File: config.mk
export PLATFORM = asap7
export DESIGN_NAME = adpll_gain_scheduler
export DESIGN_NICKNAME = d
export VERILOG_FILES = /design/src/rtl/adpll_gain_scheduler.sv
export SDC_FILE = /design/constraint.sdc
export NUM_CORES = 1
export LEC_CHECK = 0
export ABC_AREA = 1
export BUFFER_PORTS_ARGS = -buffer_cell BUFx4_ASAP7_75t_R
export CORE_AREA = 1 1 22.4 14.1
export CORNER = TC
export CTS_CLUSTER_SIZE = 8
export DETAILED_ROUTE_END_ITERATION = 10
export DIE_AREA = 0 0 23.4 15.1
export PLACE_DENSITY = 0.56
export SETUP_SLACK_MARGIN = 30.0
export SLEW_MARGIN = 10
export SYNTH_ARGS = -nofsm -noshare
export SYNTH_HDL_FRONTEND = slang
export SYNTH_SLANG_ARGS = --single-unit
File: constraint.sdc
# times in ps, capacitances in fF
create_clock -name fpga_clk_i -period 830 [get_ports fpga_clk_i]
set_input_delay 41.5 -clock fpga_clk_i [delete_from_list [all_inputs] [get_ports fpga_clk_i]]
set_output_delay 41.5 -clock fpga_clk_i [all_outputs]
set_load 5 [all_outputs]
File: src/rtl/adpll_gain_scheduler.sv
`default_nettype none
// ============================================================================
// Module   : adpll_gain_scheduler
// Brief    : Sequences the 2x2 NetworkADPLL array from wide-gain acquisition
//            to narrow-gain tracking, monitors per-node phase error for loss
//            of lock, and drives the shared enable/kp/ki words.
// Revision : 1.0 - initial release
// ============================================================================
module adpll_gain_scheduler #(
    parameter int PDET_WIDTH  = 8,
    parameter int KP_WIDTH    = 6,
    parameter int KI_WIDTH    = 9,
    parameter int CNT_WIDTH   = 16,
    parameter int LOCK_THR    = 4,
    parameter int UNLOCK_THR  = 16,
    parameter int LOCK_CNT    = 64,
    parameter int UNLOCK_CNT  = 8,
    parameter int ACQ_TIMEOUT = 4096
) (
    input  logic                    fpga_clk_i,
    input  logic                    reset_i,
    input  logic                    start_i,
    input  logic                    sample_i,
    input  logic [4*PDET_WIDTH-1:0] error_i,
    input  logic [KP_WIDTH-1:0]     kp_acq_i,
    input  logic [KI_WIDTH-1:0]     ki_acq_i,
    input  logic [KP_WIDTH-1:0]     kp_trk_i,
    input  logic [KI_WIDTH-1:0]     ki_trk_i,
    output logic                    enable_o,
    output logic [KP_WIDTH-1:0]     kp_o,
    output logic [KI_WIDTH-1:0]     ki_o,
    output logic                    locked_o,
    output logic                    fault_o,
    output logic [1:0]              state_o,
    output logic [CNT_WIDTH-1:0]    relock_cnt_o
);

    typedef enum logic [1:0] {
        ST_IDLE    = 2'b00,
        ST_ACQUIRE = 2'b01,
        ST_TRACK   = 2'b10,
        ST_FAULT   = 2'b11
    } state_t;

    // Magnitude saturation: the most negative code has no positive twin.
    localparam logic [PDET_WIDTH-1:0] c_most_neg   = {1'b1, {(PDET_WIDTH-1){1'b0}}};
    localparam logic [PDET_WIDTH-1:0] c_max_pos    = {1'b0, {(PDET_WIDTH-1){1'b1}}};
    localparam logic [PDET_WIDTH-1:0] c_lock_thr   = PDET_WIDTH'(LOCK_THR);
    localparam logic [PDET_WIDTH-1:0] c_unlock_thr = PDET_WIDTH'(UNLOCK_THR);
    localparam logic [CNT_WIDTH-1:0]  c_lock_cnt   = CNT_WIDTH'(LOCK_CNT);
    localparam logic [CNT_WIDTH-1:0]  c_unlock_cnt = CNT_WIDTH'(UNLOCK_CNT);
    localparam logic [CNT_WIDTH-1:0]  c_acq_tmo    = CNT_WIDTH'(ACQ_TIMEOUT);
    localparam logic                  c_tmo_en     = (ACQ_TIMEOUT != 0);

    // Registered state, counters and outputs
    state_t                r_state;
    logic [CNT_WIDTH-1:0]  r_lock_ctr;
    logic [CNT_WIDTH-1:0]  r_tmo_ctr;
    logic [CNT_WIDTH-1:0]  r_unl_ctr;
    logic [CNT_WIDTH-1:0]  r_relock_cnt;
    logic                  r_enable;
    logic [KP_WIDTH-1:0]   r_kp;
    logic [KI_WIDTH-1:0]   r_ki;
    logic                  r_locked;
    logic                  r_fault;

    // Next-state values
    state_t                w_state_nxt;
    logic [CNT_WIDTH-1:0]  w_lock_nxt;
    logic [CNT_WIDTH-1:0]  w_tmo_nxt;
    logic [CNT_WIDTH-1:0]  w_unl_nxt;
    logic [CNT_WIDTH-1:0]  w_relock_nxt;

    // Saturating increments of each counter
    logic [CNT_WIDTH-1:0]  w_lock_inc;
    logic [CNT_WIDTH-1:0]  w_tmo_inc;
    logic [CNT_WIDTH-1:0]  w_unl_inc;
    logic [CNT_WIDTH-1:0]  w_relock_inc;

    // Error magnitude
    logic [PDET_WIDTH-1:0] w_node_mag [4];
    logic [PDET_WIDTH-1:0] w_mag;
    logic                  w_lock_done;

    function automatic logic [CNT_WIDTH-1:0] sat_inc(input logic [CNT_WIDTH-1:0] v);
        return (&v) ? v : v + 1'b1;
    endfunction

    assign w_lock_inc   = sat_inc(r_lock_ctr);
    assign w_tmo_inc    = sat_inc(r_tmo_ctr);
    assign w_unl_inc    = sat_inc(r_unl_ctr);
    assign w_relock_inc = sat_inc(r_relock_cnt);

    // Per-node |err|, with the most negative code clamped to the max positive.
    generate
        for (genvar g = 0; g < 4; g++) begin : g_node
            logic [PDET_WIDTH-1:0] w_err;
            logic [PDET_WIDTH-1:0] w_neg;
            assign w_err = error_i[g*PDET_WIDTH +: PDET_WIDTH];
            assign w_neg = ~w_err + 1'b1;
            assign w_node_mag[g] = (w_err == c_most_neg)     ? c_max_pos :
                                   w_err[PDET_WIDTH-1]       ? w_neg     : w_err;
        end
    endgenerate

    // Largest magnitude over the four nodes
    always_comb begin
        w_mag = w_node_mag[0];
        for (int n = 1; n < 4; n++) begin
            if (w_node_mag[n] > w_mag) begin
                w_mag = w_node_mag[n];
            end
        end
    end

    // Next-state and counter update; counters move only on sample strobes
    always_comb begin
        w_state_nxt  = r_state;
        w_lock_nxt   = r_lock_ctr;
        w_tmo_nxt    = r_tmo_ctr;
        w_unl_nxt    = r_unl_ctr;
        w_relock_nxt = r_relock_cnt;
        w_lock_done  = 1'b0;

        if (!start_i) begin
            w_state_nxt = ST_IDLE;
            w_lock_nxt  = '0;
            w_tmo_nxt   = '0;
            w_unl_nxt   = '0;
        end else begin
            case (r_state)
                ST_IDLE: begin
                    w_state_nxt = ST_ACQUIRE;
                    w_lock_nxt  = '0;
                    w_tmo_nxt   = '0;
                    w_unl_nxt   = '0;
                end
                ST_ACQUIRE: begin
                    if (sample_i) begin
                        w_tmo_nxt = w_tmo_inc;
                        if (w_mag <= c_lock_thr) begin
                            w_lock_nxt = w_lock_inc;
                            if (w_lock_inc >= c_lock_cnt) begin
                                w_lock_done = 1'b1;
                            end
                        end else begin
                            w_lock_nxt = '0;
                        end
                        // Lock takes precedence when both complete on one sample
                        if (w_lock_done) begin
                            w_state_nxt = ST_TRACK;
                            w_lock_nxt  = '0;
                            w_tmo_nxt   = '0;
                            w_unl_nxt   = '0;
                        end else if (c_tmo_en && (w_tmo_inc >= c_acq_tmo)) begin
                            w_state_nxt = ST_FAULT;
                        end
                    end
                end
                ST_TRACK: begin
                    if (sample_i) begin
                        if (w_mag > c_unlock_thr) begin
                            w_unl_nxt = w_unl_inc;
                            if (w_unl_inc >= c_unlock_cnt) begin
                                w_state_nxt  = ST_ACQUIRE;
                                w_relock_nxt = w_relock_inc;
                                w_lock_nxt   = '0;
                                w_tmo_nxt    = '0;
                                w_unl_nxt    = '0;
                            end
                        end else begin
                            w_unl_nxt = '0;
                        end
                    end
                end
                ST_FAULT: begin
                    w_state_nxt = ST_FAULT;
                end
                default: begin
                    w_state_nxt = ST_IDLE;
                end
            endcase
        end
    end

    // State and counter registers
    always_ff @(posedge fpga_clk_i) begin
        if (reset_i) begin
            r_state      <= ST_IDLE;
            r_lock_ctr   <= '0;
            r_tmo_ctr    <= '0;
            r_unl_ctr    <= '0;
            r_relock_cnt <= '0;
        end else begin
            r_state      <= w_state_nxt;
            r_lock_ctr   <= w_lock_nxt;
            r_tmo_ctr    <= w_tmo_nxt;
            r_unl_ctr    <= w_unl_nxt;
            r_relock_cnt <= w_relock_nxt;
        end
    end

    // Output registers decoded from the next state so they align with state_o
    always_ff @(posedge fpga_clk_i) begin
        if (reset_i) begin
            r_enable <= 1'b0;
            r_kp     <= '0;
            r_ki     <= '0;
            r_locked <= 1'b0;
            r_fault  <= 1'b0;
        end else begin
            r_enable <= (w_state_nxt == ST_ACQUIRE) || (w_state_nxt == ST_TRACK);
            r_kp     <= (w_state_nxt == ST_TRACK) ? kp_trk_i : kp_acq_i;
            r_ki     <= (w_state_nxt == ST_TRACK) ? ki_trk_i : ki_acq_i;
            r_locked <= (w_state_nxt == ST_TRACK);
            r_fault  <= (w_state_nxt == ST_FAULT);
        end
    end

    assign enable_o     = r_enable;
    assign kp_o         = r_kp;
    assign ki_o         = r_ki;
    assign locked_o     = r_locked;
    assign fault_o      = r_fault;
    assign state_o      = r_state;
    assign relock_cnt_o = r_relock_cnt;

endmodule
`default_nettype wire
==> flow_summary_export.csv, run 1 <==
group,metric,value,unit
sta,setup_violations,0,
critical_path,crit_path_end_kind,"register",
flow_run,maxCapViolCount,0,
clock_tree,cts-root-buf,"BUFx8",
finish,fin_cells,1168,
critical_path,timing_worst_setup_path_type,"primary input to register",
critical_path,worst-r2r-setup-slack,295,ps
synthesis,ys_ff_latch,61,
power,p_leak,111,nW
grt,gr-usage-all-layers,6.97,%
finish,final_core_util,45.3,%
sta,hold-worst-slack,15.8,ps
sta,tightest_slew,253,ps
synthesis,yosys_warnings,1,
critical_path,r2r_cells,16,
routing,vias,7449,
critical_path,cpMaxStageDelayCell,"OAI21x1",
die,die_area,353,um2
finish,stdcell_area,125,um2
critical_path,rr_startpoint,"relock_cnt_o[0]",
finish,fillerInstances,1433,
grt,grt_pass1_vias,6791,
power,internal-power,223,uW
synthesis,syn_avg_cell_area,0.113,um2
sta,slew_headroom,21.1,%
die,start_util,36.1,%
finish,syn2layout_area_growth,25.4,%
clock_tree,cts_max_level,3,
clock_tree,clk_pin_slew,15,ps
power,p_clk_share,24.4,%
finish,drive_gt1_share,34.9,%
critical_path,max_stage_delay,37,ps
sta,max_freq,1300,MHz
sta,skew,2.96,ps
routing,route.detailed.drc,0,
clock_tree,clockBufferDepth,2,
die,die_h,15.1,um
critical_path,crit_start,"error_i[15]",
power,p_sw,150,uW
critical_path,cp-endpoint,"ki_o[7]",
routing,wl_per_cell,1.68,um
routing,via_per_inst,6.38,
critical_path,critPathMaxFanout,10,
die,ios,102,
synthesis,syn_area,99.8,um2
critical_path,arrival,818,ps
synthesis,synth_cell_types,35,
outcome,run_status,"completed",
critical_path,crit_top_cell,"OAI21x1",
clock_tree,cts-buffers-inserted,9,
die,fp.dieW,23.4,um
power,comb_power_share,51.7,%
placed_design,gp_congestion,0.557,
placed_design,hpwl,1690,um
sta,finalSetupTns,0,ps
finish,fin_nets,1133,
sta,hold_viol,0,
routing,routed_wirelength,1960,um
routing,ant_nets,0,
synthesis,syn-num-nets,951,
synthesis,synth_seq_area_share,17.8,%
clock_tree,cts.sinks,61,
power,pwr-share-seq,23.9,%
grt,grt_max_degree,23,
placed_design,place_area,122,um2
sta,slew_viol_final,0,
die,core,276,um2
placed_design,port_buffers,101,
critical_path,timing.rr.end,"relock_cnt_o[10]",
clock_tree,cts_tree,"done",
sta,grt_setup_unrepaired,"yes",
routing,dr.pass1.iters,4,
synthesis,synth_cells,885,
power,power_density,2980,nW/um2
critical_path,cp-start-kind,"primary input",
grt,grt_pass1_wl,3260,um
power,switching_share,40.2,%
sta,min_period,771,ps
die,num_rows,48,
grt,grt-ovfl-total,0,
finish,antennaDiodeCount,0,
clock_tree,insertion_delay,53,ps
placed_design,dp_cells,1145,
routing,drt_iter0_drc,105,
sta,period_share,92.8,%
power,ir_drop,0.00108,V
critical_path,cp_data_required_time,878,ps
hold_path,hold_path.class,"primary input to register",
[cell usage after synthesis, drive strengths merged]
| cell type | number | area share, % |
|---|---|---|
| AND5 | 2 | 0.23 |
| NAND3 | 50 | 8.0 |
| AOI22 | 1 | 0.15 |
| INV | 158 | 7.1 |
| XOR2 | 36 | 5.8 |
| OA21 | 14 | 1.4 |
| OR3 | 4 | 0.35 |
| OAI22 | 1 | 0.15 |
| AND4 | 2 | 0.20 |
| MAJ | 1 | 0.13 |
| DFFHQN | 61 | 18 |
| BUF | 24 | 2.1 |
| OR5 | 1 | 0.12 |
| NAND2 | 116 | 11 |
| AND2 | 21 | 2.0 |
| XNOR2 | 10 | 1.6 |
| AND3 | 20 | 1.8 |
| NOR2 | 131 | 13 |
| OR4 | 3 | 0.31 |
| AOI211 | 3 | 0.53 |
| AO221 | 1 | 0.15 |
| OAI21 | 92 | 11 |
| AO21 | 23 | 2.0 |
| OR2 | 1 | 0.088 |
| AOI21 | 103 | 12 |
| NOR3 | 6 | 0.96 |
[worst min-delay path by stage]
stage                    startpoint               to  slack, ps  depth (start not counted)
detailed placement  relock_cnt_o[7]  relock_cnt_o[7]         53                          1
finish                  ki_acq_i[6]          ki_o[6]         16                          3
global placement    relock_cnt_o[4]  relock_cnt_o[4]         53                          1
global route            ki_acq_i[6]          ki_o[6]         13                          3
CTS                     ki_acq_i[6]          ki_o[6]         13                          3
floorplan               ki_acq_i[6]          ki_o[6]         47                          2
[sequential cells by signal (all words and copies together) (netlist names)]
| name | flops |
|---|---|
| enable_o | 1 |
| fault_o | 1 |
| kp_o | 6 |
| locked_o | 1 |
| r_unl_ctr | 3 |
| r_lock_ctr | 6 |
| r_tmo_ctr | 16 |
| state_o | 2 |
| relock_cnt_o | 16 |
| ki_o | 9 |
[what timing repair did]
action	CTS	global route
endpoints found under the setup margin	0	45
gates resized for setup	0	2
setup buffers	0	6
hold buffers	0	0
[per-layer routing]
metal	vias up	global-route usage, %	wire length [um]
M1	3172	-	-
M2	3944	20.8	1060
M3	293	10.1	707
M4	40	2.12	149
M5	0	1.23	39
M6	0	0	0
M7	-	0	0
[kinds of logic after synthesis]
| logic type | after synthesis | synth area share [%] |
|---|---|---|
| buffers and inverters | 182 | 9.24 |
| AOI/OAI and AO/OA | 238 | 27.2 |
| adders and majority gates | 1 | 0.131 |
| DFF | 61 | 17.8 |
| and+or+nand+nor | 357 | 38.2 |
| xor gates and xnor gates | 46 | 7.40 |
[critical path, delay by kind of cell]
family	cells	cell delay (ps)
AO/OA/AOI/OAI	11	242
adder cells (fa/ha/maj)	1	26
buffers and inverters	9	223
AND/OR/NAND/NOR	14	270
[per-stage QoR]
stage | setup WS [ps] | total power, mW
2_1_floorplan | -15.4 | 0.237
3_3_place_gp | 6.44 | 0.284
3_5_place_dp | -2.17 | 0.284
4_1_cts | 51.9 | 0.375
5_1_grt | 24.4 | 0.388
6_report | 59.4 | 0.373
[cell type report]
| type | instances | area, um2 | area share (%) |
|---|---|---|---|
| clock buffer | 14 | 2.39 | 1.91 |
| clock inverter | 2 | 0.146 | 0.116 |
| inverter | 158 | 7.14 | 5.71 |
| multi-input combinational | 643 | 75.7 | 60.4 |
| sequential | 61 | 17.8 | 14.2 |
| tap | 96 | 2.80 | 2.24 |
| timing repair buffer | 194 | 19.3 | 15.4 |
[cells in the final DEF, fill, tap and decap left out, types with 20 or more instances in the layout]
master    Yosys  routed
NOR2x2       30      35
DFFHQNx1     61      61
NAND3x1      50      37
INVx1       152     151
NOR2x1      101      96
XOR2x2       35      35
AOI21x1     103     103
BUFx4         0     101
NAND2x1     102      90
AND3x1       20      20
BUFx3         4      79
NAND2x2      14      27
AO21x1       23      23
OAI21x1      92      92
[power groups by stage]
stage	clock network [mW]	logic [mW]	registers [mW]
floorplan	0	0.145	0.0918
global placement	0	0.192	0.0919
detailed placement	0	0.192	0.0919
CTS	0.0929	0.193	0.0893
global route	0.0957	0.203	0.0892
finish	0.0912	0.193	0.0893
Note: power is estimated with default switching activity, not from simulation.
==> run 2: changes to the inputs <==
--- a/config.mk
+++ b/config.mk
@@ -9,10 +9,11 @@
 export BUFFER_PORTS_ARGS = -buffer_cell BUFx4_ASAP7_75t_R
 export CORE_AREA = 1 1 22.4 14.1
 export CORNER = TC
+export CTS_BUF_LIST = BUFx16f_ASAP7_75t_R
 export CTS_CLUSTER_SIZE = 8
 export DETAILED_ROUTE_END_ITERATION = 10
 export DIE_AREA = 0 0 23.4 15.1
-export PLACE_DENSITY = 0.56
+export PLACE_DENSITY = 0.54
 export SETUP_SLACK_MARGIN = 30.0
 export SLEW_MARGIN = 10
 export SYNTH_ARGS = -nofsm -noshare
==> constraint.sdc (replaced) <==
# times in ps, capacitances in fF
create_clock -name fpga_clk_i -period 985 [get_ports fpga_clk_i]
set_input_delay 49.25 -clock fpga_clk_i [delete_from_list [all_inputs] [get_ports fpga_clk_i]]
set_output_delay 49.25 -clock fpga_clk_i [all_outputs]
set_load 5 [all_outputs]
==> run 2 against run 1 <==
Critical path type unchanged. Clock skew up 1.4 ps. Largest power group unchanged. Wire length decreased by 3.2%. Largest cell class unchanged. Via count decreased by 5.5%. Highest routed layer unchanged. Register-to-register slack improved by 71 ps. Utilization down 3.5 points. Non-clock buffer count down 82. Clock power is 16% higher.
==> flow_summary_export.csv, run 2 (synthesis gave the netlist of run 1 again) <==
group,metric,value,unit
clock_tree,clockBufferDepth,2,
routing,dr.pass1.iters,3,
sta,max_freq,1130,MHz
routing,via_per_inst,6.50,
clock_tree,cts.sinks,61,
die,num_rows,48,
critical_path,cp_data_required_time,1016,ps
power,switching_share,39.3,%
sta,slew_headroom,41.6,%
finish,final_cell_mix,"152 x INVx1, 103 x AOI21x1, 102 x NAND2x1",
hold_path,hold_path.class,"primary input to register",
die,core,276,um2
power,internal-power,196,uW
outcome,run_status,"completed",
critical_path,cpMaxStageDelayCell,"AOI21x1",
flow_run,maxCapViolCount,0,
critical_path,critPathMaxFanout,15,
clock_tree,cts_max_level,3,
sta,grt_setup_unrepaired,"no",
finish,stdcell_area,115,um2
sta,slew_viol_final,0,
routing,route.detailed.drc,0,
critical_path,cp-start-kind,"primary input",
routing,routed_wirelength,1900,um
placed_design,port_buffers,101,
sta,setup_violations,0,
routing,vias,7039,
power,comb_power_share,43.7,%
grt,grt-ovfl-total,0,
clock_tree,cts-root-buf,"BUFx16f",
routing,drt_iter0_drc,84,
finish,final_common_cell,"INVx1",
power,power_density,2800,nW/um2
grt,grt_max_degree,22,
critical_path,timing_worst_setup_path_type,"primary input to register",
die,die_h,15.1,um
placed_design,dp_cells,1069,
power,p_leak,97.6,nW
sta,min_period,887,ps
power,p_clk_share,32.8,%
grt,grt_pass1_vias,6309,
die,start_util,36.1,%
die,fp.dieW,23.4,um
sta,hold_viol,0,
finish,drive_gt1_share,26.1,%
routing,ant_nets,0,
clock_tree,cts_setup_buffers,0,
finish,fillerInstances,1421,
finish,antennaDiodeCount,0,
clock_tree,hold_buffers,0,
finish,syn2layout_area_growth,15.6,%
sta,finalSetupTns,0,ps
power,ir_drop,0.00146,V
power,p_sw,127,uW
sta,period_share,90.1,%
sta,skew,4.32,ps
finish,final_core_util,41.8,%
placed_design,hpwl,1610,um
sta,hold-worst-slack,32.1,ps
die,ios,102,
sta,tightest_slew,187,ps
clock_tree,cts_tree,"done",
grt,gr-usage-all-layers,6.65,%
clock_tree,insertion_delay,48,ps
critical_path,crit_path_end_kind,"register",
power,pwr-share-seq,23.5,%
placed_design,place_area,112,um2
clock_tree,cts-buffers-inserted,9,
clock_tree,cts_resized,0,
finish,fin_nets,1050,
critical_path,arrival,919,ps
finish,fin_cells,1083,
grt,grt_pass1_wl,3110,um
critical_path,max_stage_delay,46,ps
clock_tree,clk_pin_slew,10,ps
placed_design,gp_congestion,0.532,
routing,wl_per_cell,1.75,um
critical_path,crit_top_cell,"AOI21x1",
die,die_area,353,um2
run 2: cell count changes in the layout (fill, tap and decap cells not counted), sizes merged:
cell and delta:
BUF -86, INV +2, NAND2 -1
run 2: layout make-up:
class	instances	area (um2)	area share [%]
multi-input combinational	642	72.8	63.1
tap	96	2.80	2.42
sequential	61	17.8	15.4
inverter	158	7.09	6.14
clock inverter	4	0.292	0.253
clock buffer	10	3.21	2.78
timing repair buffer	112	11.4	9.91
run 2: per-layer routing:
layer  vias to the layer above  global-route usage [%]  wire, um
M1                        3016                       -         -
M4                          30                    1.78       133
M6                           0                       0         0
M3                         265                    9.96       702
M7                           -                       0         0
M2                        3728                    19.8      1030
M5                           0                    1.04        28
run 2: worst paths after layout:
path / start / end / slack (ps) / cells after the start
setup / recovery: error_i[15] / ki_o[8] / 98 / 35
hold / removal: ki_trk_i[1] / ki_o[1] / 32 / 3
setup reg to reg: relock_cnt_o[0] / relock_cnt_o[7] / 366 / 16
hold reg to reg: relock_cnt_o[7] / relock_cnt_o[7] / 53 / 1
run 2: power by group through the flow:
stage	clock (mW)	sequential, mW	combinational (mW)
3_3_place_gp	0	0.0774	0.142
5_1_grt	0.110	0.0757	0.149
4_1_cts	0.108	0.0758	0.142
6_report	0.106	0.0758	0.141
3_5_place_dp	0	0.0774	0.142
2_1_floorplan	0	0.0774	0.121
run 2: metrics by stage:
step / power [mW] / worst slack (ps)
5_1_grt: 0.335 / 51.7
3_5_place_dp: 0.219 / 47.7
3_3_place_gp: 0.219 / 54.4
6_report: 0.323 / 97.6
4_1_cts: 0.325 / 99.8
2_1_floorplan: 0.198 / 122
run 2: critical path, delay by kind of cell:
kind | cells | cell delay (ps)
AND/OR/NAND/NOR | 19 | 407
AO/OA/AOI/OAI | 11 | 303
buffers and inverters | 5 | 141
==> run 3: changes to the inputs <==
--- a/config.mk
+++ b/config.mk
@@ -13,7 +13,8 @@
 export CTS_CLUSTER_SIZE = 8
 export DETAILED_ROUTE_END_ITERATION = 10
 export DIE_AREA = 0 0 23.4 15.1
-export PLACE_DENSITY = 0.54
+export GPL_TIMING_DRIVEN = 1
+export PLACE_DENSITY = 0.55
 export SETUP_SLACK_MARGIN = 30.0
 export SLEW_MARGIN = 10
 export SYNTH_ARGS = -nofsm -noshare
==> run 3 against run 2 <==
Utilization about the same. Critical endpoint unchanged. Combinational power about the same. Highest routed layer unchanged. Via count increased by 0.50%. Total power increased by 0.86%. First-iteration DRC count increased by 48%. Largest power group unchanged.
==> flow_summary_export.csv, run 3 (synthesis gave the netlist of run 1 again) <==
group,metric,value,unit
critical_path,cpMaxStageDelayCell,"AOI21x1",
grt,grt_pass1_wl,3140,um
sta,skew,4.52,ps
die,die_area,353,um2
critical_path,rr_startpoint,"relock_cnt_o[0]",
routing,route.detailed.drc,0,
hold_path,hold_path.class,"primary input to register",
critical_path,cp_data_required_time,1024,ps
die,fp.dieW,23.4,um
routing,wl_m4,152,um
grt,grt-ovfl-total,0,
critical_path,crit_start,"error_i[15]",
critical_path,timing.rr.end,"relock_cnt_o[7]",
critical_path,critPathMaxFanout,13,
critical_path,arrival,937,ps
critical_path,cp-endpoint,"ki_o[8]",
clock_tree,cts_setup_buffers,0,
placed_design,hpwl,1630,um
grt,grt_max_degree,22,
clock_tree,clk_pin_slew,10,ps
finish,final_cell_mix,"153 x INVx1, 103 x AOI21x1, 102 x NAND2x1",
critical_path,crit_path_end_kind,"register",
clock_tree,cts_tree,"done",
power,p_leak,97.1,nW
clock_tree,cts-root-buf,"BUFx16f",
clock_tree,cts_resized,0,
power,power_density,2820,nW/um2
grt,grt_pass1_vias,6246,
routing,vias,7074,
critical_path,r2r_cells,16,
critical_path,max_stage_delay,45,ps
sta,slew_viol_final,0,
sta,max_freq,1110,MHz
routing,wl_per_cell,1.79,um
placed_design,gp_congestion,0.545,
clock_tree,cts.sinks,61,
die,num_rows,48,
clock_tree,hold_buffers,0,
sta,slew_headroom,40.6,%
finish,antennaDiodeCount,0,
sta,hold_viol,0,
critical_path,crit_top_cell,"OAI21x1",
routing,routed_wirelength,1940,um
clock_tree,cts-buffers-inserted,9,
outcome,run_status,"completed",
sta,finalSetupTns,0,ps
power,ir_drop,0.00195,V
die,start_util,36.1,%
routing,wl_m3,710,um
finish,fin_nets,1048,
finish,final_common_cell,"INVx1",
finish,drive_gt1_share,26.0,%
critical_path,worst-r2r-setup-slack,366,ps
die,core,276,um2
clock_tree,insertion_delay,48,ps
die,die_h,15.1,um
placed_design,port_buffers,101,
sta,hold-worst-slack,33.1,ps
sta,min_period,899,ps
grt,gr-usage-all-layers,6.74,%
routing,via_per_inst,6.53,
flow_run,maxCapViolCount,0,
clock_tree,clockBufferDepth,2,
routing,drt_iter0_drc,124,
critical_path,cp-start-kind,"primary input",
routing,top_layer,"M5",
routing,ant_nets,0,
routing,drt-m2-wl,1050,um
routing,dr.pass1.iters,4,
clock_tree,cts_max_level,3,
sta,setup_violations,0,
sta,tightest_slew,190,ps
sta,grt_setup_unrepaired,"no",
sta,period_share,91.2,%
die,ios,102,
finish,syn2layout_area_growth,15.5,%
critical_path,timing_worst_setup_path_type,"primary input to register",
-- run 3: cell count changes in the layout (fill, tap and decap cells not counted) --
cell    change
INVx1       +1
INVx6       +1
BUFx6f      -2
-- run 3: cell type report --
class                      count  area (um2)
inverter                     158        7.09
multi-input combinational    642        72.8
timing repair buffer         110        11.2
fill                        1373         161
clock buffer                  10        3.21
sequential                    61        17.8
clock inverter                 6       0.452
tap                           96        2.80
-- run 3: how the worst min path moves through the flow --
stage | start | to | cells past startpoint
floorplan | relock_cnt_o[4] | relock_cnt_o[4] | 1
global placement | relock_cnt_o[7] | relock_cnt_o[7] | 1
detailed placement | relock_cnt_o[4] | relock_cnt_o[4] | 1
CTS | ki_trk_i[2] | ki_o[2] | 3
global route | kp_acq_i[1] | kp_o[1] | 3
finish | ki_trk_i[2] | ki_o[2] | 3
-- run 3: through the flow --
| stage | cell area [um2] | utilization (%) | instances | setup WS (ps) | total power [mW] |
|---|---|---|---|---|---|
| 2_1_floorplan | 99.8 | - | 885 | 122 | 0.198 |
| 3_3_place_gp | 112 | 40.4 | 1067 | 51.6 | 0.219 |
| 3_5_place_dp | 112 | 40.4 | 1067 | 36.5 | 0.219 |
| 4_1_cts | 115 | 41.7 | 1083 | 86.3 | 0.328 |
| 5_1_grt | 115 | 41.7 | 1083 | 42.0 | 0.338 |
| 6_report | 115 | 41.7 | 1083 | 86.3 | 0.326 |
-- run 3: per-layer routing --
layer / vias to the layer above / GRT usage [%]
M1: 3013 / -
M2: 3750 / 20.4
M3: 287 / 9.86
M4: 24 / 1.90
M5: 0 / 0.939
M6: 0 / 0
M7: - / 0
-- run 3: critical path: cells and delay by family --
kind | cells | cell delay [ps]
AOI/OAI and AO/OA | 12 | 334
buffers and inverters | 5 | 142
and+or+nand+nor | 17 | 390
-- run 3: where the power goes --
part / internal (mW) / switching [mW] / total, mW / leakage (nW)
sequential: 0.0752 / 0.000595 / 0.0758 / 13.5
clock: 0.0718 / 0.0371 / 0.109 / 5.60
combinational: 0.0497 / 0.0912 / 0.141 / 78.0
